This design was run with a modified .lib file in place of the original IHP SG13G2 PDK's. Gate delays, capacitances and power were changed (see the excerpt below), so these are not the results of the original IHP SG13G2. The PDK's .lef, .gds and wire RC files are unchanged.

$ cat config.mk
export PLATFORM = ihp-sg13g2
export DESIGN_NAME = stack_pop_sequencer_flat
export DESIGN_NICKNAME = d
export VERILOG_FILES = /design/src/rtl/stack_pop_sequencer_if.sv /design/src/rtl/stack_pop_sequencer.sv /design/src/flat_wrapper.sv
export SDC_FILE = /design/constraint.sdc
export NUM_CORES = 1
export LEC_CHECK = 0
export ABC_CLOCK_PERIOD_IN_PS = 2850
export BUFFER_PORTS_ARGS = -buffer_cell sg13g2_buf_2
export CAP_MARGIN = 20
export CORE_MARGIN = 24
export CORE_UTILIZATION = 51
export CTS_CLUSTER_DIAMETER = 200
export CTS_CLUSTER_SIZE = 7
export DETAILED_ROUTE_END_ITERATION = 10
export LIB_FILES = /design/modified/sg13g2_stdcell_typ_1p20V_25C.lib
export PLACE_DENSITY = 0.78
export SKIP_CTS_REPAIR_TIMING = 1
export SLEW_MARGIN = 25
export SYNTH_ARGS = -nofsm -noshare
export SYNTH_HDL_FRONTEND = slang
export SYNTH_SLANG_ARGS = --single-unit
$ cat constraint.sdc
create_clock -name clk -period 2.85 [get_ports clk]
set_input_delay 0.7125 -clock clk [delete_from_list [all_inputs] [get_ports clk]]
set_output_delay 0.7125 -clock clk [all_outputs]
set_load 0.1 [all_outputs]
$ cat src/rtl/stack_pop_sequencer_if.sv
// -----------------------------------------------------------------------------
// stack_pop_sequencer_if
// Bundles the request, data-memory read port and result signals of the
// RET/RTI stack pop sequencer.
//
//   slave  modport : the sequencer itself
//                    in : start_ret, start_rti, sp_in, mem_rd_data
//                    out: mem_read, mem_addr, busy, done, pc_out, flags_out,
//                         flags_valid, sp_out
//   master modport : the surrounding pipeline / memory (mirror directions)
//
// Parameters: W  = data word / stack pointer width
//             AW = data memory address width
// -----------------------------------------------------------------------------
interface stack_pop_sequencer_if #(
    parameter int W  = 16,
    parameter int AW = 11
);
    logic             start_ret;
    logic             start_rti;
    logic [W-1:0]     sp_in;
    logic [W-1:0]     mem_rd_data;
    logic             mem_read;
    logic [AW-1:0]    mem_addr;
    logic             busy;
    logic             done;
    logic [2*W-1:0]   pc_out;
    logic [2:0]       flags_out;
    logic             flags_valid;
    logic [W-1:0]     sp_out;

    modport slave (
        input  start_ret,
        input  start_rti,
        input  sp_in,
        input  mem_rd_data,
        output mem_read,
        output mem_addr,
        output busy,
        output done,
        output pc_out,
        output flags_out,
        output flags_valid,
        output sp_out
    );

    modport master (
        output start_ret,
        output start_rti,
        output sp_in,
        output mem_rd_data,
        input  mem_read,
        input  mem_addr,
        input  busy,
        input  done,
        input  pc_out,
        input  flags_out,
        input  flags_valid,
        input  sp_out
    );
endinterface

$ cat src/rtl/stack_pop_sequencer.sv
// -----------------------------------------------------------------------------
// stack_pop_sequencer
// Memory-stage read-side sequencer for RET/RTI. Pops the return PC (two words,
// high half first) and, for RTI, a flags word from the data stack, then hands
// the PC, flags and updated stack pointer back to fetch / the flag register.
//
// Stack layout read: sp+1 = pc[31:16], sp+2 = pc[15:0], sp+3 = {13'b0, flags}.
//
// Ports
//   clk  : system clock, all state on the rising edge
//   rst  : asynchronous, active-high reset
//   bus  : stack_pop_sequencer_if.slave
//          start_ret / start_rti : pop requests, only honoured while idle
//                                  (RTI wins if both are high)
//          sp_in                 : stack pointer, latched on an accepted start
//          mem_rd_data           : read data, valid the cycle after mem_read
//          mem_read / mem_addr   : single-word read strobe and address
//          busy                  : pipeline stall, high in every non-idle state
//          done                  : one-cycle pulse, results valid
//          pc_out / sp_out / flags_out : registered results, held until the
//                                  next pop completes
//          flags_valid           : high with done for an RTI pop
//
// Timing (start accepted at edge 0): reads issued in cycles 1,2(,3), data
// returns one cycle later, done is high in cycle 4 (RET) or 5 (RTI).
// -----------------------------------------------------------------------------
module stack_pop_sequencer #(
    parameter int W  = 16,
    parameter int AW = 11
) (
    input  logic                  clk,
    input  logic                  rst,
    stack_pop_sequencer_if.slave  bus
);

    typedef enum logic [2:0] {
        S_IDLE   = 3'd0,
        S_POP_HI = 3'd1,
        S_POP_LO = 3'd2,
        S_POP_FL = 3'd3,
        S_WAIT   = 3'd4,
        S_DONE   = 3'd5
    } state_t;

    state_t          state_q;
    logic            kind_rti_q;     // 1: RTI pop (3 words), 0: RET pop (2 words)
    logic [W-1:0]    sp_q;           // stack pointer latched at start
    logic [W-1:0]    hi_q;           // captured pc[31:16]
    logic [W-1:0]    lo_q;           // captured pc[15:0]

    logic            mem_read_q;
    logic [AW-1:0]   mem_addr_q;
    logic            busy_q;
    logic            done_q;
    logic [2*W-1:0]  pc_q;
    logic [2:0]      flags_q;
    logic            flags_valid_q;
    logic [W-1:0]    sp_out_q;

    // Next read addresses and final stack pointer values.
    // Truncating the stack pointer to AW bits before adding gives the same
    // low AW bits as adding in W bits first, so the address adders stay
    // AW bits wide; wrap-around is silent in both cases.
    logic [AW-1:0]   addr_p1_d;
    logic [AW-1:0]   addr_p2_d;
    logic [AW-1:0]   addr_p3_d;
    logic [W-1:0]    sp_p2_d;
    logic [W-1:0]    sp_p3_d;

    // Address and stack pointer arithmetic for the pop sequence.
    always_comb begin
        addr_p1_d = bus.sp_in[AW-1:0] + AW'(2'd1);
        addr_p2_d = sp_q[AW-1:0]      + AW'(2'd2);
        addr_p3_d = sp_q[AW-1:0]      + AW'(2'd3);
        sp_p2_d   = sp_q + W'(2'd2);
        sp_p3_d   = sp_q + W'(2'd3);
    end

    // Pop sequencer FSM with registered memory strobes, status and results.
    always_ff @(posedge clk or posedge rst) begin
        if (rst) begin
            state_q       <= S_IDLE;
            kind_rti_q    <= 1'b0;
            sp_q          <= '0;
            hi_q          <= '0;
            lo_q          <= '0;
            mem_read_q    <= 1'b0;
            mem_addr_q    <= '0;
            busy_q        <= 1'b0;
            done_q        <= 1'b0;
            pc_q          <= '0;
            flags_q       <= 3'b000;
            flags_valid_q <= 1'b0;
            sp_out_q      <= '0;
        end else begin
            case (state_q)
                S_IDLE: begin
                    done_q        <= 1'b0;
                    flags_valid_q <= 1'b0;
                    if (bus.start_rti || bus.start_ret) begin
                        // RTI has priority when both requests arrive together.
                        kind_rti_q <= bus.start_rti;
                        sp_q       <= bus.sp_in;
                        mem_read_q <= 1'b1;
                        mem_addr_q <= addr_p1_d;
                        busy_q     <= 1'b1;
                        state_q    <= S_POP_HI;
                    end else begin
                        mem_read_q <= 1'b0;
                        mem_addr_q <= '0;
                        busy_q     <= 1'b0;
                        state_q    <= S_IDLE;
                    end
                end

                S_POP_HI: begin
                    // Read of sp+1 is on the bus; issue sp+2 next.
                    mem_read_q <= 1'b1;
                    mem_addr_q <= addr_p2_d;
                    state_q    <= S_POP_LO;
                end

                S_POP_LO: begin
                    // Data for sp+1 (pc high half) is valid this cycle.
                    hi_q <= bus.mem_rd_data;
                    if (kind_rti_q) begin
                        mem_read_q <= 1'b1;
                        mem_addr_q <= addr_p3_d;
                        state_q    <= S_POP_FL;
                    end else begin
                        mem_read_q <= 1'b0;
                        mem_addr_q <= '0;
                        state_q    <= S_WAIT;
                    end
                end

                S_POP_FL: begin
                    // Data for sp+2 (pc low half) is valid this cycle.
                    lo_q       <= bus.mem_rd_data;
                    mem_read_q <= 1'b0;
                    mem_addr_q <= '0;
                    state_q    <= S_WAIT;
                end

                S_WAIT: begin
                    // Last outstanding word arrives; results are published
                    // on the same edge so they are valid together with done.
                    mem_read_q <= 1'b0;
                    mem_addr_q <= '0;
                    done_q     <= 1'b1;
                    if (kind_rti_q) begin
                        // Only the low three bits of the flags word are meaningful.
                        flags_q       <= bus.mem_rd_data[2:0];
                        pc_q          <= {hi_q, lo_q};
                        sp_out_q      <= sp_p3_d;
                        flags_valid_q <= 1'b1;
                    end else begin
                        lo_q          <= bus.mem_rd_data;
                        pc_q          <= {hi_q, bus.mem_rd_data};
                        sp_out_q      <= sp_p2_d;
                        flags_valid_q <= 1'b0;
                    end
                    state_q <= S_DONE;
                end

                S_DONE: begin
                    // Requests seen in this cycle are dropped; the next
                    // request must arrive while idle.
                    done_q        <= 1'b0;
                    flags_valid_q <= 1'b0;
                    busy_q        <= 1'b0;
                    mem_read_q    <= 1'b0;
                    mem_addr_q    <= '0;
                    state_q       <= S_IDLE;
                end

                default: begin
                    state_q       <= S_IDLE;
                    mem_read_q    <= 1'b0;
                    mem_addr_q    <= '0;
                    busy_q        <= 1'b0;
                    done_q        <= 1'b0;
                    flags_valid_q <= 1'b0;
                end
            endcase
        end
    end

    assign bus.mem_read    = mem_read_q;
    assign bus.mem_addr    = mem_addr_q;
    assign bus.busy        = busy_q;
    assign bus.done        = done_q;
    assign bus.pc_out      = pc_q;
    assign bus.flags_out   = flags_q;
    assign bus.flags_valid = flags_valid_q;
    assign bus.sp_out      = sp_out_q;

endmodule

$ cat src/flat_wrapper.sv
// flat-port wrapper written by rule: the top's interface ports become plain ports
module stack_pop_sequencer_flat 
#(
    parameter int W  = 16,
    parameter int AW = 11
)
  (clk, rst, bus_start_ret, bus_start_rti, bus_sp_in, bus_mem_rd_data, bus_mem_read, bus_mem_addr, bus_busy, bus_done, bus_pc_out, bus_flags_out, bus_flags_valid, bus_sp_out);
  stack_pop_sequencer_if #(.W(W), .AW(AW)) bus_i ();
  input  logic clk;
  input  logic rst;
  input wire logic [$bits(bus_i.start_ret)-1:0] bus_start_ret;
  input wire logic [$bits(bus_i.start_rti)-1:0] bus_start_rti;
  input wire logic [$bits(bus_i.sp_in)-1:0] bus_sp_in;
  input wire logic [$bits(bus_i.mem_rd_data)-1:0] bus_mem_rd_data;
  output wire logic [$bits(bus_i.mem_read)-1:0] bus_mem_read;
  output wire logic [$bits(bus_i.mem_addr)-1:0] bus_mem_addr;
  output wire logic [$bits(bus_i.busy)-1:0] bus_busy;
  output wire logic [$bits(bus_i.done)-1:0] bus_done;
  output wire logic [$bits(bus_i.pc_out)-1:0] bus_pc_out;
  output wire logic [$bits(bus_i.flags_out)-1:0] bus_flags_out;
  output wire logic [$bits(bus_i.flags_valid)-1:0] bus_flags_valid;
  output wire logic [$bits(bus_i.sp_out)-1:0] bus_sp_out;
  assign bus_i.start_ret = bus_start_ret;
  assign bus_i.start_rti = bus_start_rti;
  assign bus_i.sp_in = bus_sp_in;
  assign bus_i.mem_rd_data = bus_mem_rd_data;
  assign bus_mem_read = bus_i.mem_read;
  assign bus_mem_addr = bus_i.mem_addr;
  assign bus_busy = bus_i.busy;
  assign bus_done = bus_i.done;
  assign bus_pc_out = bus_i.pc_out;
  assign bus_flags_out = bus_i.flags_out;
  assign bus_flags_valid = bus_i.flags_valid;
  assign bus_sp_out = bus_i.sp_out;
  stack_pop_sequencer #(.W(W), .AW(AW)) u_core (.clk(clk), .rst(rst), .bus(bus_i));
endmodule
$ cat ihp-sg13g2_excerpts/config.mk
# Excerpt of ihp-sg13g2/config.mk
# The design's config.mk overrides what is set with ?=.
export DONT_USE_CELLS += \
sg13g2_lgcp_1 \
sg13g2_sighold \
sg13g2_slgcp_1 \
sg13g2_dfrbp_2
export IO_PLACER_V ?= Metal2
export IO_PLACER_H ?= Metal3
export CORE_MARGIN ?= 17.5
export PLACE_DENSITY ?= 0.65
export MIN_ROUTING_LAYER    ?= Metal2
export MAX_ROUTING_LAYER    ?= Metal5
$ cat ihp-sg13g2_excerpts/tech.lef
# Excerpt of ihp-sg13g2/lef/sg13g2_tech.lef
LAYER Metal2
  TYPE ROUTING ;
  DIRECTION VERTICAL ;
  PITCH 0.48 ;
  WIDTH 0.20 ;
END Metal2
LAYER Metal3
  TYPE ROUTING ;
  DIRECTION HORIZONTAL ;
  PITCH 0.42 ;
  WIDTH 0.20 ;
END Metal3
LAYER Metal4
  TYPE ROUTING ;
  DIRECTION VERTICAL ;
  PITCH 0.48 ;
  WIDTH 0.20 ;
END Metal4
LAYER Metal5
  TYPE ROUTING ;
  DIRECTION HORIZONTAL ;
  PITCH 0.42 ;
  WIDTH 0.20 ;
END Metal5
# Excerpt of ihp-sg13g2/lef/sg13g2_stdcell.lef
SITE CoreSite
  CLASS CORE ;
  SIZE 0.48 BY 3.78 ;
END CoreSite
$ cat ihp-sg13g2_excerpts/setRC.tcl
# Excerpt of ihp-sg13g2/setRC.tcl
# Resistance in kohm and capacitance in pF, per um of wire. Final timing uses extracted values instead.
set_layer_rc -layer Metal2 -resistance 2.53519E-03 -capacitance 1.69121E-04
set_layer_rc -layer Metal3 -resistance 1.54329E-03 -capacitance 1.82832E-04
set_layer_rc -layer Metal4 -resistance 6.31424E-04 -capacitance 1.66454E-04
set_layer_rc -layer Metal5 -resistance 6.84051E-04 -capacitance 8.57431E-05
set_wire_rc -signal -resistance 2.07259E-03 -capacitance 1.73072E-04
set_wire_rc -clock -resistance 2.48603E-03 -capacitance 1.44812E-04
$ cat ihp-sg13g2_excerpts/modified/cells.lib
/* modified .lib (not the original values) */
/* Excerpt of the modified library that the flow read. Cells: for some kinds of gate, the type with
   the most total area after synthesis of the first run. Some cells of the worst setup path after
   layout of the first run are included. Delay tables are given for some arcs of that path, cut to
   the rows and columns near its slews and loads. Of an arc's conditions, only those that set its
   delay on the path are kept. The other tables are samples, cut to their first index points. Other
   cells, attributes and tables are omitted. */
/* /design/modified/sg13g2_stdcell_typ_1p20V_25C.lib (modified) */
library (sg13g2_stdcell_typ_1p20V_25C) {
  delay_model : table_lookup;
  capacitive_load_unit (1,pf);
  leakage_power_unit : "1pW";
  time_unit : "1ns";
  voltage_unit : "1V";
  nom_voltage : 1.2;
  power_lut_template (POWER_7x7ds1) {
    variable_1 : input_transition_time;
    variable_2 : total_output_net_capacitance;
  }
  lu_table_template (TIMING_DELAY_7x7ds1) {
    variable_1 : input_net_transition;
    variable_2 : total_output_net_capacitance;
  }
  power_lut_template (passive_POWER_7x1ds1) {
    variable_1 : input_transition_time;
  }
  cell (sg13g2_a21oi_1) {
    area : 9.072;
    cell_leakage_power : 133.938;
    pin (Y) {
      direction : "output";
      function : "!((A1*A2)+B1)";
      timing () {
        related_pin : "A1";
        timing_sense : negative_unate;
        timing_type : combinational;
        cell_rise (TIMING_DELAY_7x7ds1) {
          index_1 ("0.0186, 0.0966");
          index_2 ("0.001, 0.0234, 0.039");
          values ( \
            "0.0530085, 0.201934, 0.303672", \
            "0.082092, 0.238613, 0.340829" \
          );
        }
      }
    }
    pin (A1) {
      direction : "input";
      capacitance : 0.00250155;
    }
    pin (A2) {
      direction : "input";
      capacitance : 0.00253108;
    }
    pin (B1) {
      direction : "input";
      capacitance : 0.00238898;
    }
  }
  cell (sg13g2_and3_1) {
    area : 12.7008;
    cell_leakage_power : 167.195;
    pin (X) {
      direction : "output";
      function : "(A*B*C)";
      timing () {
        related_pin : "A";
        timing_sense : positive_unate;
        timing_type : combinational;
        cell_rise (TIMING_DELAY_7x7ds1) {
          index_1 ("0.0186, 0.0966");
          index_2 ("0.001, 0.0234, 0.039");
          values ( \
            "0.118669, 0.218471, 0.276502", \
            "0.160644, 0.26112, 0.319531" \
          );
        }
      }
    }
    pin (A) {
      direction : "input";
      capacitance : 0.00245965;
    }
    pin (B) {
      direction : "input";
      capacitance : 0.00243898;
    }
    pin (C) {
      direction : "input";
      capacitance : 0.00244681;
    }
  }
  cell (sg13g2_buf_1) {
    area : 7.2576;
    pin (X) {
      direction : "output";
      function : "A";
      timing () {
        related_pin : "A";
        timing_sense : positive_unate;
        timing_type : combinational;
        cell_fall (TIMING_DELAY_7x7ds1) {
          index_1 ("0.0186, 0.0966");
          index_2 ("0.0234, 0.039");
          values ( \
            "0.181257, 0.23986", \
            "0.238788, 0.297503" \
          );
        }
      }
    }
    pin (A) {
      direction : "input";
      capacitance : 0.00172018;
    }
  }
  cell (sg13g2_buf_8) {
    area : 23.5872;
    cell_leakage_power : 1565.48;
    pin (X) {
      direction : "output";
      function : "A";
    }
    pin (A) {
      direction : "input";
      capacitance : 0.00650999;
    }
  }
  cell (sg13g2_dfrbpq_1) {
    area : 48.9888;
    cell_leakage_power : 643.25;
    pin (Q) {
      direction : "output";
      function : "IQ";
      timing () {
        related_pin : "CLK";
        timing_sense : non_unate;
        timing_type : rising_edge;
        cell_fall (TIMING_DELAY_7x7ds1) {
          index_1 ("0.0186, 0.0966");
          index_2 ("0.001, 0.0234");
          values ( \
            "0.189771, 0.257215", \
            "0.23603, 0.303629" \
          );
        }
      }
    }
    pin (CLK) {
      direction : "input";
      capacitance : 0.00240962;
      internal_power () {
        rise_power (passive_POWER_7x1ds1) {
          index_1 ("0.0186, 0.0966");
          values ( \
            "0.00784323, 0.00756895" \
          );
        }
      }
    }
    pin (D) {
      direction : "input";
      capacitance : 0.00123507;
    }
    pin (RESET_B) {
      direction : "input";
      capacitance : 0.00442539;
    }
    ff (IQ,IQN) {
      clear : "RESET_B'";
      clocked_on : "CLK";
      next_state : "D";
    }
  }
  cell (sg13g2_inv_1) {
    area : 5.4432;
    cell_leakage_power : 123.486;
    pin (Y) {
      direction : "output";
      function : "!(A)";
      timing () {
        related_pin : "A";
        timing_sense : negative_unate;
        timing_type : combinational;
        cell_rise (TIMING_DELAY_7x7ds1) {
          index_1 ("0.0186, 0.0966");
          index_2 ("0.001, 0.0234");
          values ( \
            "0.0215929, 0.0891417", \
            "0.0418251, 0.133748" \
          );
        }
      }
    }
    pin (A) {
      direction : "input";
      capacitance : 0.00215059;
    }
  }
  cell (sg13g2_mux2_1) {
    area : 18.144;
    cell_leakage_power : 509.922;
    pin (X) {
      direction : "output";
      function : "(!S*A0)+(S*A1)";
      timing () {
        related_pin : "A0";
        timing_sense : positive_unate;
        timing_type : combinational;
        cell_rise (TIMING_DELAY_7x7ds1) {
          index_1 ("0.0186, 0.0966, 0.174");
          index_2 ("0.001, 0.0234, 0.039");
          values ( \
            "0.0956479, 0.181146, 0.234887", \
            "0.138643, 0.224544, 0.278402", \
            "0.167901, 0.254883, 0.308914" \
          );
        }
      }
      internal_power () {
        related_pin : "S";
        rise_power (POWER_7x7ds1) {
          index_1 ("0.0186, 0.0966");
          index_2 ("0.001, 0.0234");
          values ( \
            "0.00934907, 0.00974109", \
            "0.00925499, 0.00962713" \
          );
        }
      }
    }
    pin (A0) {
      direction : "input";
      capacitance : 0.00205761;
    }
    pin (A1) {
      direction : "input";
      capacitance : 0.00213461;
    }
    pin (S) {
      direction : "input";
      capacitance : 0.00373723;
    }
  }
  cell (sg13g2_nand2_1) {
    area : 7.2576;
    cell_leakage_power : 101.557;
    pin (Y) {
      direction : "output";
      function : "!(A*B)";
    }
    pin (A) {
      direction : "input";
      capacitance : 0.0024819;
    }
    pin (B) {
      direction : "input";
      capacitance : 0.00256118;
    }
  }
  cell (sg13g2_nand2_2) {
    area : 10.8864;
    pin (Y) {
      direction : "output";
      function : "!(A*B)";
      timing () {
        related_pin : "A";
        timing_sense : negative_unate;
        timing_type : combinational;
        cell_fall (TIMING_DELAY_7x7ds1) {
          index_1 ("0.174, 0.3294, 0.6408");
          index_2 ("0.001, 0.0468");
          values ( \
            "0.0900845, 0.306706", \
            "0.11374, 0.391001", \
            "0.148018, 0.516629" \
          );
        }
      }
    }
    pin (A) {
      direction : "input";
      capacitance : 0.00480879;
    }
    pin (B) {
      direction : "input";
      capacitance : 0.00491329;
    }
  }
  cell (sg13g2_nor2b_1) {
    area : 9.072;
    cell_leakage_power : 164.125;
    pin (Y) {
      direction : "output";
      function : "!(A+!B_N)";
      timing () {
        related_pin : "A";
        timing_sense : negative_unate;
        timing_type : combinational;
        cell_rise (TIMING_DELAY_7x7ds1) {
          index_1 ("0.0186, 0.0966, 0.174");
          index_2 ("0.001, 0.0234, 0.039, 0.0648");
          values ( \
            "0.0522766, 0.24877, 0.382219, 0.60178", \
            "0.0862161, 0.300973, 0.434592, 0.654986", \
            "0.104512, 0.350467, 0.486193, 0.705966" \
          );
        }
      }
    }
    pin (A) {
      direction : "input";
      capacitance : 0.00230955;
    }
    pin (B_N) {
      direction : "input";
      capacitance : 0.00179008;
    }
  }
  cell (sg13g2_o21ai_1) {
    area : 9.072;
    cell_leakage_power : 165.898;
    pin (Y) {
      direction : "output";
      function : "!((A1+A2)*B1)";
      timing () {
        related_pin : "A1";
        timing_sense : negative_unate;
        timing_type : combinational;
        cell_rise (TIMING_DELAY_7x7ds1) {
          index_1 ("0.0186, 0.0966, 0.174");
          index_2 ("0.039, 0.0648, 0.108");
          values ( \
            "0.532884, 0.817909, 1.29567", \
            "0.585512, 0.870939, 1.34834", \
            "0.630796, 0.916562, 1.39395" \
          );
        }
      }
      timing () {
        related_pin : "B1";
        timing_sense : negative_unate;
        timing_type : combinational;
        when : "(!A1 * A2)";
        cell_rise (TIMING_DELAY_7x7ds1) {
          index_1 ("0.174, 0.3294");
          index_2 ("0.001, 0.0234, 0.039");
          values ( \
            "0.100645, 0.295355, 0.388414", \
            "0.129214, 0.388937, 0.502211" \
          );
        }
        cell_fall (TIMING_DELAY_7x7ds1) {
          index_1 ("0.3294, 0.6408, 1.263");
          index_2 ("0.001, 0.0234");
          values ( \
            "0.12313, 0.403637", \
            "0.152455, 0.524499", \
            "0.187673, 0.690709" \
          );
        }
      }
      internal_power () {
        related_pin : "B1";
        rise_power (POWER_7x7ds1) {
          index_1 ("0.0186, 0.0966");
          index_2 ("0.001, 0.0234");
          values ( \
            "0.00203685, 0.00265452", \
            "0.00185239, 0.00237064" \
          );
        }
      }
    }
    pin (A1) {
      direction : "input";
      capacitance : 0.00340527;
    }
    pin (A2) {
      direction : "input";
      capacitance : 0.00337401;
    }
    pin (B1) {
      direction : "input";
      capacitance : 0.00324173;
    }
  }
  cell (sg13g2_or3_1) {
    area : 12.7008;
    cell_leakage_power : 175.569;
    pin (X) {
      direction : "output";
      function : "(A+B+C)";
      timing () {
        related_pin : "A";
        timing_sense : positive_unate;
        timing_type : combinational;
        cell_rise (TIMING_DELAY_7x7ds1) {
          index_1 ("0.0186, 0.0966, 0.174");
          index_2 ("0.001, 0.0234, 0.039");
          values ( \
            "0.0826322, 0.169212, 0.225161", \
            "0.134966, 0.222051, 0.277948", \
            "0.170546, 0.259028, 0.314877" \
          );
        }
      }
    }
    pin (A) {
      direction : "input";
      capacitance : 0.00179002;
    }
    pin (B) {
      direction : "input";
      capacitance : 0.00174406;
    }
    pin (C) {
      direction : "input";
      capacitance : 0.00165813;
    }
  }
  cell (sg13g2_xnor2_1) {
    area : 14.5152;
    cell_leakage_power : 222.034;
    pin (Y) {
      direction : "output";
      function : "!(A^B)";
      timing () {
        related_pin : "A";
        timing_sense : non_unate;
        timing_type : combinational;
        cell_rise (TIMING_DELAY_7x7ds1) {
          index_1 ("0.0186, 0.0966");
          index_2 ("0.001, 0.0234");
          values ( \
            "0.0647314, 0.221834", \
            "0.097506, 0.260114" \
          );
        }
      }
    }
    pin (A) {
      direction : "input";
      capacitance : 0.00550935;
    }
    pin (B) {
      direction : "input";
      capacitance : 0.00498654;
    }
  }
}
Results with the modified .lib:
* Cells and area after synthesis of the first run, for the excerpt's cell types *
cells by type
  cell type                      number  area (um^2)
  dfrbpq_1                       118     5780.7
  mux2_1                         67      1215.6
  o21ai_1                        50      453.6
  buf_8                          18      424.6
  nand2_1                        57      413.7
  a21oi_1                        26      235.9
  nor2b_1                        22      199.6
  xnor2_1                        13      188.7
  buf_1                          14      101.6
  and3_1                         3       38.1
  or3_1                          3       38.1
  inv_1                          6       32.7
  nand2_2                        3       32.7
  types not in the excerpt (21)  91      1079.5
  total                          491     10235.0

* Cell delays on the worst setup path of the routed design of the first run *
With extracted wires. A load is pins plus wire; the timer also models wire resistance, so a delay can differ from the table's value at that load.

launch
  kind = register to register
  clock arrival at the launching flip-flop = 0.5992 ns

arcs
  cell type  timing arc  edge in and out  wire delay to the input (ns)  input transition (ns)  load (pF)  arc delay (ns)
  dfrbpq_1   CLK -> Q    rise -> fall     0.0000                        0.0392                 0.0216     0.2638
  buf_1      A -> X      fall -> fall     0.0002                        0.0907                 0.0238     0.2357
  nor2b_1    A -> Y      fall -> rise     0.0005                        0.1349                 0.0296     0.3790
  nand2_2    A -> Y      rise -> fall     0.0002                        0.3843                 0.0131     0.1969
  o21ai_1    A1 -> Y     fall -> rise     0.0001                        0.1508                 0.0424     0.6541
  o21ai_1    B1 -> Y     rise -> fall     0.0006                        0.7033                 0.0063     0.2476
  o21ai_1    B1 -> Y     fall -> rise     0.0001                        0.2203                 0.0028     0.1261

end of the path
  arrival time = 2.7041 ns
  data required time = 3.2559 ns
  slack = 0.5518 ns

Results with the modified .lib:
==> impl_results.md, run 1 <==
- Crit end category: flip-flop
- Total power per unit cell area: between 600 and 700 nW/µm²
- Gate power share: 0.385
- Leading area contributor after synthesis: dfrbpq_1
- H-tree levels: 5
- Drt first pass iters: 4
- Routability cong.: roughly 0.53
- Most frequent CP cell: o21ai_1
- R2R Setup Slk: between 0.5 and 0.6 ns
- WS Path Type: reg -> reg
- Overall Power: approximately 8.4 mW
- Post-synth top area share: 0.565
- Die Height: roughly 190 µm
- Vias per cell: roughly 6
- Post-route DRC violation count: 0
- First-pass GRT wire length: 30.7 mm
- Net Switching: around 3.1 mW
- Synth warnings: 1
- Syn Std Cell Area: between 10000 and 15000 µm²
- CP Cell Sequence: buf_1, nor2b_1, nand2_2, o21ai_1, o21ai_1, o21ai_1
- Crit path max-delay cell type: o21ai_1
- Clock network power share: 0.294
- Layout Skew: between 0.008 and 0.009 ns
- Setup violations, final: 0
- Inst Count DP: approximately 600
- Max-fanout violation count: 1
- Antenna viol nets, final: 0
- Fin nets: a little under 700
- Worst-case vdd ir drop: approximately 4.3 mV
- FMAX: approximately 0.44 GHz
- Syn Area/Cell: between 20 and 25 µm²
- Final std cells w/o fill: ~660
- Hold Crit Class: in -> reg
- Port bufs: 101
- Worst skew pair latency: between 0.6 and 0.7 ns
- Min Tclk post-route: between 2 and 2.5 ns
- GRT Total Usage: 0.0756
- Crit path DAT: around 2.7 ns
- Cts bufs inserted: a little under 50
- Sequential share of the synthesized area: 0.565
- Least-Margin Pin Slew: between 0.7 and 0.8 ns
- Ports: approximately 100
- Clock buffer depth: 3
- DR iter-0 viols: ~190
- Root buffer cell: buf_8
- Die ar.: 36000 µm²
- HPWL Detailed: ~15 mm
- Syn_nets: 527
- Number of max-cap violations: 0
- N_taps: 0
- Sequential power share: 0.322
- Critical-path maximum fanout: 7
- FP Rows: 36
- Initial Util: 0.531
- Fillers: around 910
- Flops & latches, synth: around 120
- Synth cell types: 34
- CTS sink count: ~120
- CP startpoint kind: flip-flop
- RR Endpoint: u_core.bus.mem_addr[3]
- Final worst slack: about 0.55 ns
- Hold violation total from the final report: 0
- Tcrit/Tclk final: 0.806
- Static Leak: ~840 nW
- Fraction of layout cells with a size suffix above 1: 0.260
- Largest net degree at the start of global routing: 17
- Die width: 190 µm
- Remaining Overflow, GRT: 0
- Place WS: about 0.71 ns
- Core Region: roughly 19000 µm²
- Pint: 5.25 mW
- Crit path to: u_core.bus.mem_addr[3]
- Violated checks: fanout limit
- Unrepaired setup endpoints after global routing: no
- Slowest stage delay, CP: about 0.65 ns
- Syn Inst Count: between 400 and 500
- FF-to-FF Start: u_core.state_q[2]
- Final wirelength: a little under 20 mm
- P&R area growth vs syn: 21.4%
- Vias in the first global route: around 4300
- CTS tree: built
- Initial antenna violation count: 0
- Worst Setup SP: u_core.state_q[2]
- Max Slew Vio Count: 0
- Routed wire per std cell: around 30 µm
- Outcome: complete, but fails checks
- Slew Limit Headroom: 0.720
- N_diodes: 0
- TNS Setup: 0 ns
- Largest cells by area after synthesis: dfrbpq_1, mux2_1, o21ai_1
- Worst-path clk slew: ~0.040 ns
- R2r worst-path depth: 6
- Switching portion of total power: 0.373
- Vias: about 4000
- Req. time, crit path: approximately 3.3 ns
layout by cell type (no fill, tap or decap):
| cell type | instances |
|---|---|
| a21o_1 | 5 |
| a21oi_1 | 26 |
| a21oi_2 | 1 |
| a221oi_1 | 2 |
| a22oi_1 | 2 |
| and2_1 | 3 |
| and3_1 | 3 |
| and4_1 | 2 |
| and4_2 | 1 |
| buf_1 | 54 |
| buf_16 | 16 |
| buf_2 | 102 |
| buf_4 | 10 |
| buf_8 | 33 |
| dfrbpq_1 | 118 |
| inv_1 | 5 |
| inv_2 | 1 |
| mux2_1 | 67 |
| nand2_1 | 57 |
| nand2_2 | 3 |
| nand2b_1 | 2 |
| nand3_1 | 16 |
| nand3b_1 | 3 |
| nand4_1 | 5 |
| nor2_1 | 10 |
| nor2_2 | 4 |
| nor2b_1 | 22 |
| nor3_1 | 2 |
| nor4_1 | 1 |
| o21ai_1 | 50 |
| or2_1 | 2 |
| or3_1 | 3 |
| or4_1 | 1 |
| xnor2_1 | 13 |
| xor2_1 | 13 |
synth_stat cells:
master	n
buf_1	14
buf_2	7
and4_2	1
xor2_1	13
buf_16	2
nand3_1	16
nor3_1	2
a221oi_1	2
nor2_2	4
o21ai_1	50
nand4_1	5
a22oi_1	2
or3_1	3
nand3b_1	3
a21o_1	5
dfrbpq_1	118
or4_1	1
nor4_1	1
and4_1	2
nand2b_1	2
and3_1	3
nand2_2	3
a21oi_1	26
and2_1	3
nor2_1	10
xnor2_1	13
a21oi_2	1
nand2_1	57
buf_8	18
inv_1	6
or2_1	2
mux2_1	67
buf_4	7
nor2b_1	22
sequential cells by signal, indices dropped and copies added, names as in the netlist, 3 cells and up:
| signal | count |
|---|---|
| u_core.lo_q | 16 |
| u_core.bus.mem_addr | 11 |
| u_core.hi_q | 16 |
| u_core.bus.flags_out | 3 |
| u_core.bus.sp_out | 16 |
| u_core.sp_q | 16 |
| u_core.bus.pc_out | 32 |
| u_core.state_q | 3 |
through the flow:
step	utilization	instance area, µm²	hold slack (ns)
after CTS	0.645	12400	0.347
after detailed placement	0.559	10800	0.375
after floorplan	-	10200	0.365
final	0.645	12400	0.367
after global routing	0.645	12400	0.306
after global placement	0.559	10800	0.369
cell type report:
type	count	area [µm²]	area share
sequential	118	5780	0.465
multi-input combinational	319	3640	0.293
clock buffer	59	1650	0.133
timing repair buffer	156	1320	0.106
inverter	6	34.5	0.00278
critical path: cells and delay by family (launching register included):
kind	cells	cell delay (ns)
and+or+nand+nor	2	0.58
buffers and inverters	1	0.24
AOI/OAI and AO/OA	3	1.03
DFF	1	0.26
routing by layer:
layer,share of wire,wire (µm),up-vias,GRT usage
Metal5,0.00091,18,-,0
Metal4,0.021,412,3,0.00197
Metal2,0.55,10900,1867,0.194
Metal1,-,-,2090,-
Metal3,0.43,8480,86,0.115
power by group through the flow:
stage          clock (mW)  combinational [mW]  sequential, mW
6_report             2.46                3.22            2.69
4_1_cts              2.48                3.25            2.70
3_3_place_gp            0                3.17            2.68
5_1_grt              2.57                3.42            2.76
3_5_place_dp            0                3.22            2.71
2_1_floorplan           0                1.44            4.02
worst min path at each step:
stage | from | end | depth (start not counted)
floorplan | u_core.hi_q[0] | u_core.hi_q[0] | 1
global placement | u_core.bus.pc_out[11] | u_core.bus.pc_out[11] | 2
detailed placement | u_core.bus.sp_out[11] | u_core.bus.sp_out[11] | 2
CTS | bus_sp_in[13] | u_core.sp_q[13] | 2
global route | bus_sp_in[13] | u_core.sp_q[13] | 2
finish | bus_sp_in[11] | u_core.sp_q[11] | 2
kinds of logic (layout without fill, tap and decap cells):
kind of cell,after synthesis,count (layout),synth area share
AOI/OAI and AO/OA,86,86,0.0799
and+or+nand+nor,140,140,0.120
muxes,67,67,0.119
DFF,118,118,0.565
xor gates and xnor gates,26,26,0.0369
buffers and inverters,54,221,0.0796
No activity file was read; power rests on OpenSTA's default activity.
==> inputs of run 2 (changes only) <==
--- a/config.mk
+++ b/config.mk
@@ -5,16 +5,17 @@
 export SDC_FILE = /design/constraint.sdc
 export NUM_CORES = 1
 export LEC_CHECK = 0
-export ABC_CLOCK_PERIOD_IN_PS = 2850
+export ABC_AREA = 1
+export ABC_CLOCK_PERIOD_IN_PS = 2250
 export BUFFER_PORTS_ARGS = -buffer_cell sg13g2_buf_2
 export CAP_MARGIN = 20
 export CORE_MARGIN = 24
-export CORE_UTILIZATION = 51
+export CORE_UTILIZATION = 56
 export CTS_CLUSTER_DIAMETER = 200
 export CTS_CLUSTER_SIZE = 7
 export DETAILED_ROUTE_END_ITERATION = 10
 export LIB_FILES = /design/modified/sg13g2_stdcell_typ_1p20V_25C.lib
-export PLACE_DENSITY = 0.78
+export PLACE_DENSITY = 0.82
 export SKIP_CTS_REPAIR_TIMING = 1
 export SLEW_MARGIN = 25
 export SYNTH_ARGS = -nofsm -noshare
==> constraint.sdc (replaced) <==
create_clock -name clk -period 2.25 [get_ports clk]
set_input_delay 0.5625 -clock clk [delete_from_list [all_inputs] [get_ports clk]]
set_output_delay 0.5625 -clock clk [all_outputs]
set_load 0.1 [all_outputs]
Results with the modified .lib:
==> run 2 against run 1 <==
Effect of this change: the flow still finishes with violations (fanout limit); worst hold slack worse by 0.27 ns; cell area is 2.2% lower; power is 12% higher; clock skew increased by 0.0095 ns; maximum frequency up 15%; via count is 18% higher; sequential share of layout area up 1.0 points; cell count rose by 21%; synthesized area is 0.30% lower; clock power decreased by 24%; global-route usage up 0.96 points.
==> impl_results.md, run 2 <==
- R2r worst-path depth: 8
- Cts bufs inserted: 49
- P&R area growth vs syn: 19.1%
- Min Tclk post-route: 2.00 ns
- Stages on worst setup path: 8
- Post-route DRC violation count: 0
- Root buffer cell: buf_4
- Hold_sp: bus_sp_in[3]
- Crit end category: flip-flop
- Most frequent cells in the layout: dfrbpq_1, a21oi_1, nor2_1
- Crit path DAT: ~2.5 ns
- Violated checks: fanout limit
- CP Buf/Inv Count: 2
- Slowest stage delay, CP: 0.28 ns
- Crit path max-delay cell type: nand2_2
- Antenna viol nets, final: 0
- N_diodes: 0
- Port bufs: slightly above 100
- Synth warnings: 1
- FP Rows: 35
- Worst skew pair latency: approximately 0.71 ns
- Remaining Overflow, GRT: 0
- Tcrit/Tclk final: 0.887
- Clock buffer depth: 3
- CP startpoint kind: flip-flop
- Vias in the first global route: 5020
- Worst-case vdd ir drop: 17.1 mV
- Crit path max-delay family: simple AND/OR/NAND/NOR gates
- FMAX: 0.501 GHz
- Total power per unit cell area: a little under 800 nW/µm²
- WS Path Type: reg -> reg
- Initial Util: 0.572
- Slew Limit Headroom: 0.817
- Initial antenna violation count: 0
- Worst-path clk slew: about 0.06 ns
- First-pass GRT wire length: 33.5 mm
- Flops & latches, synth: about 120
- Number of max-cap violations: 0
- Max-fanout violation count: 1
- Leading area contributor after synthesis: dfrbpq_1
- Max reg flops: 32
- Post-placement cell area: approximately 11000 µm²
- Die width: about 180 µm
- Die Height: about 180 µm
- Vias per cell: ~6
- Most frequent cell after synthesis: dfrbpq_1
- Outcome: complete, but fails checks
- Critical-path maximum fanout: 8
- GRT Total Usage: 0.0852
- TNS Setup: 0 ns
- DR iter-0 viols: between 200 and 250
- Largest cells by area after synthesis: dfrbpq_1, a21oi_1, nor2_1
- Fraction of layout cells with a size suffix above 1: 0.249
- Synth cell types: 30
- Design Area, Final: 12200 µm²
- Post-synth top area share: 0.567
- HPWL Detailed: around 16 mm
- Least-Margin Pin Slew: about 0.46 ns
- FF-to-FF Start: u_core.state_q[1]
- Worst Setup SP: u_core.state_q[1]
- Layout Skew: 0.0179 ns
- Ports: around 100
- Syn Std Cell Area: approximately 10000 µm²
- Fin nets: approximately 830
- Final wirelength: roughly 21 mm
- Largest net degree at the start of global routing: 17
- CP Cell Sequence: nor2_2, nand2_2, inv_1, nand2_2, and2_1, buf_1, nor2_1, a21oi_1
- Req. time, crit path: about 2.8 ns
- Routed wire per std cell: between 20 and 30 µm
- CTS tree: built
- Unrepaired setup endpoints after global routing: no
- Vias: ~4800
- Number of cells on the worst hold path: 3
- Routability cong.: 0.520
- Core Region: between 15000 and 20000 µm²
- Syn Area/Cell: between 15 and 20 µm²
- Syn Inst Count: a little over 600
- Synth cell count leaders: dfrbpq_1, a21oi_1, nor2_1
- Hold Crit Class: in -> reg
- Most frequent CP cell: nand2_2
- Hold violation total from the final report: 0
- Setup violations, final: 0
- Die ar.: 33500 µm²
- CTS sink count: about 120
- Max Slew Vio Count: 0
- Syn_nets: 644
- Most common cell after layout, fill and taps aside: dfrbpq_1
- Final Util: 0.681
- Drt first pass iters: 4
- Sequential share of the synthesized area: 0.567
- H-tree levels: 5
- N_taps: 0
- Main synth FF type: dfrbpq_1
- Static Leak: around 680 nW
[run 2: cell type report]
type / instances / area, µm²
Fill cell: 833 / 5690
Timing Repair Buffer: 169 / 1420
Multi-Input combinational cell: 376 / 3510
Clock buffer: 59 / 1000
Sequential cell: 118 / 5780
Inverter: 76 / 445
[run 2: through the flow]
step | std cells | hold slack, ns | setup WS, ns | power, mW
floorplan | 608 | 0.336 | 0.447 | 6.64
global placement | 739 | 0.329 | 0.250 | 7.38
detailed placement | 739 | 0.339 | 0.140 | 7.50
CTS | 798 | 0.0819 | 0.236 | 9.38
global route | 798 | 0.0600 | 0.0222 | 9.87
finish | 798 | 0.0939 | 0.254 | 9.35
[run 2: kinds of logic (layout without fill, tap and decap cells)]
logic type / after synthesis / count (layout) / synth area share
AO/OA/AOI/OAI: 145 / 145 / 0.133
XOR/XNOR: 15 / 15 / 0.0213
buffers and inverters: 114 / 304 / 0.0896
flip-flops: 118 / 118 / 0.567
multiplexers: 18 / 18 / 0.0320
AND/OR/NAND/NOR: 198 / 198 / 0.158
[run 2: power by group]
part           internal, mW  total [mW]  switching (mW)
registers              2.96        3.32           0.359
logic                  1.08        4.17            3.09
clock network          1.29        1.86           0.566
total                  5.33        9.35            4.02
[run 2: per-layer routing]
metal   up-vias  wire length, µm  track usage
Metal5        -               56            0
Metal4        6              562     0.000535
Metal3      117             9250        0.135
Metal2     2199            11000        0.214
Metal1     2445                -            -
[run 2: worst reg2reg max path, delay by kind of cell (launching register included)]
family	cells	stage delay [ns]
simple gates	5	1.05
buf+inv	2	0.47
flops	1	0.24
compound gates	1	0.08
[run 2: worst paths after layout]
kind,end,slack [ns]
setup / recovery,u_core.lo_q[10],0.25
hold reg to reg,u_core.bus.sp_out[13],0.36
max in group asynchronous,u_core.sp_q[0],1.19
min in group asynchronous,u_core.lo_q[6],0.45
setup reg to reg,u_core.lo_q[10],0.25
hold / removal,u_core.sp_q[3],0.09
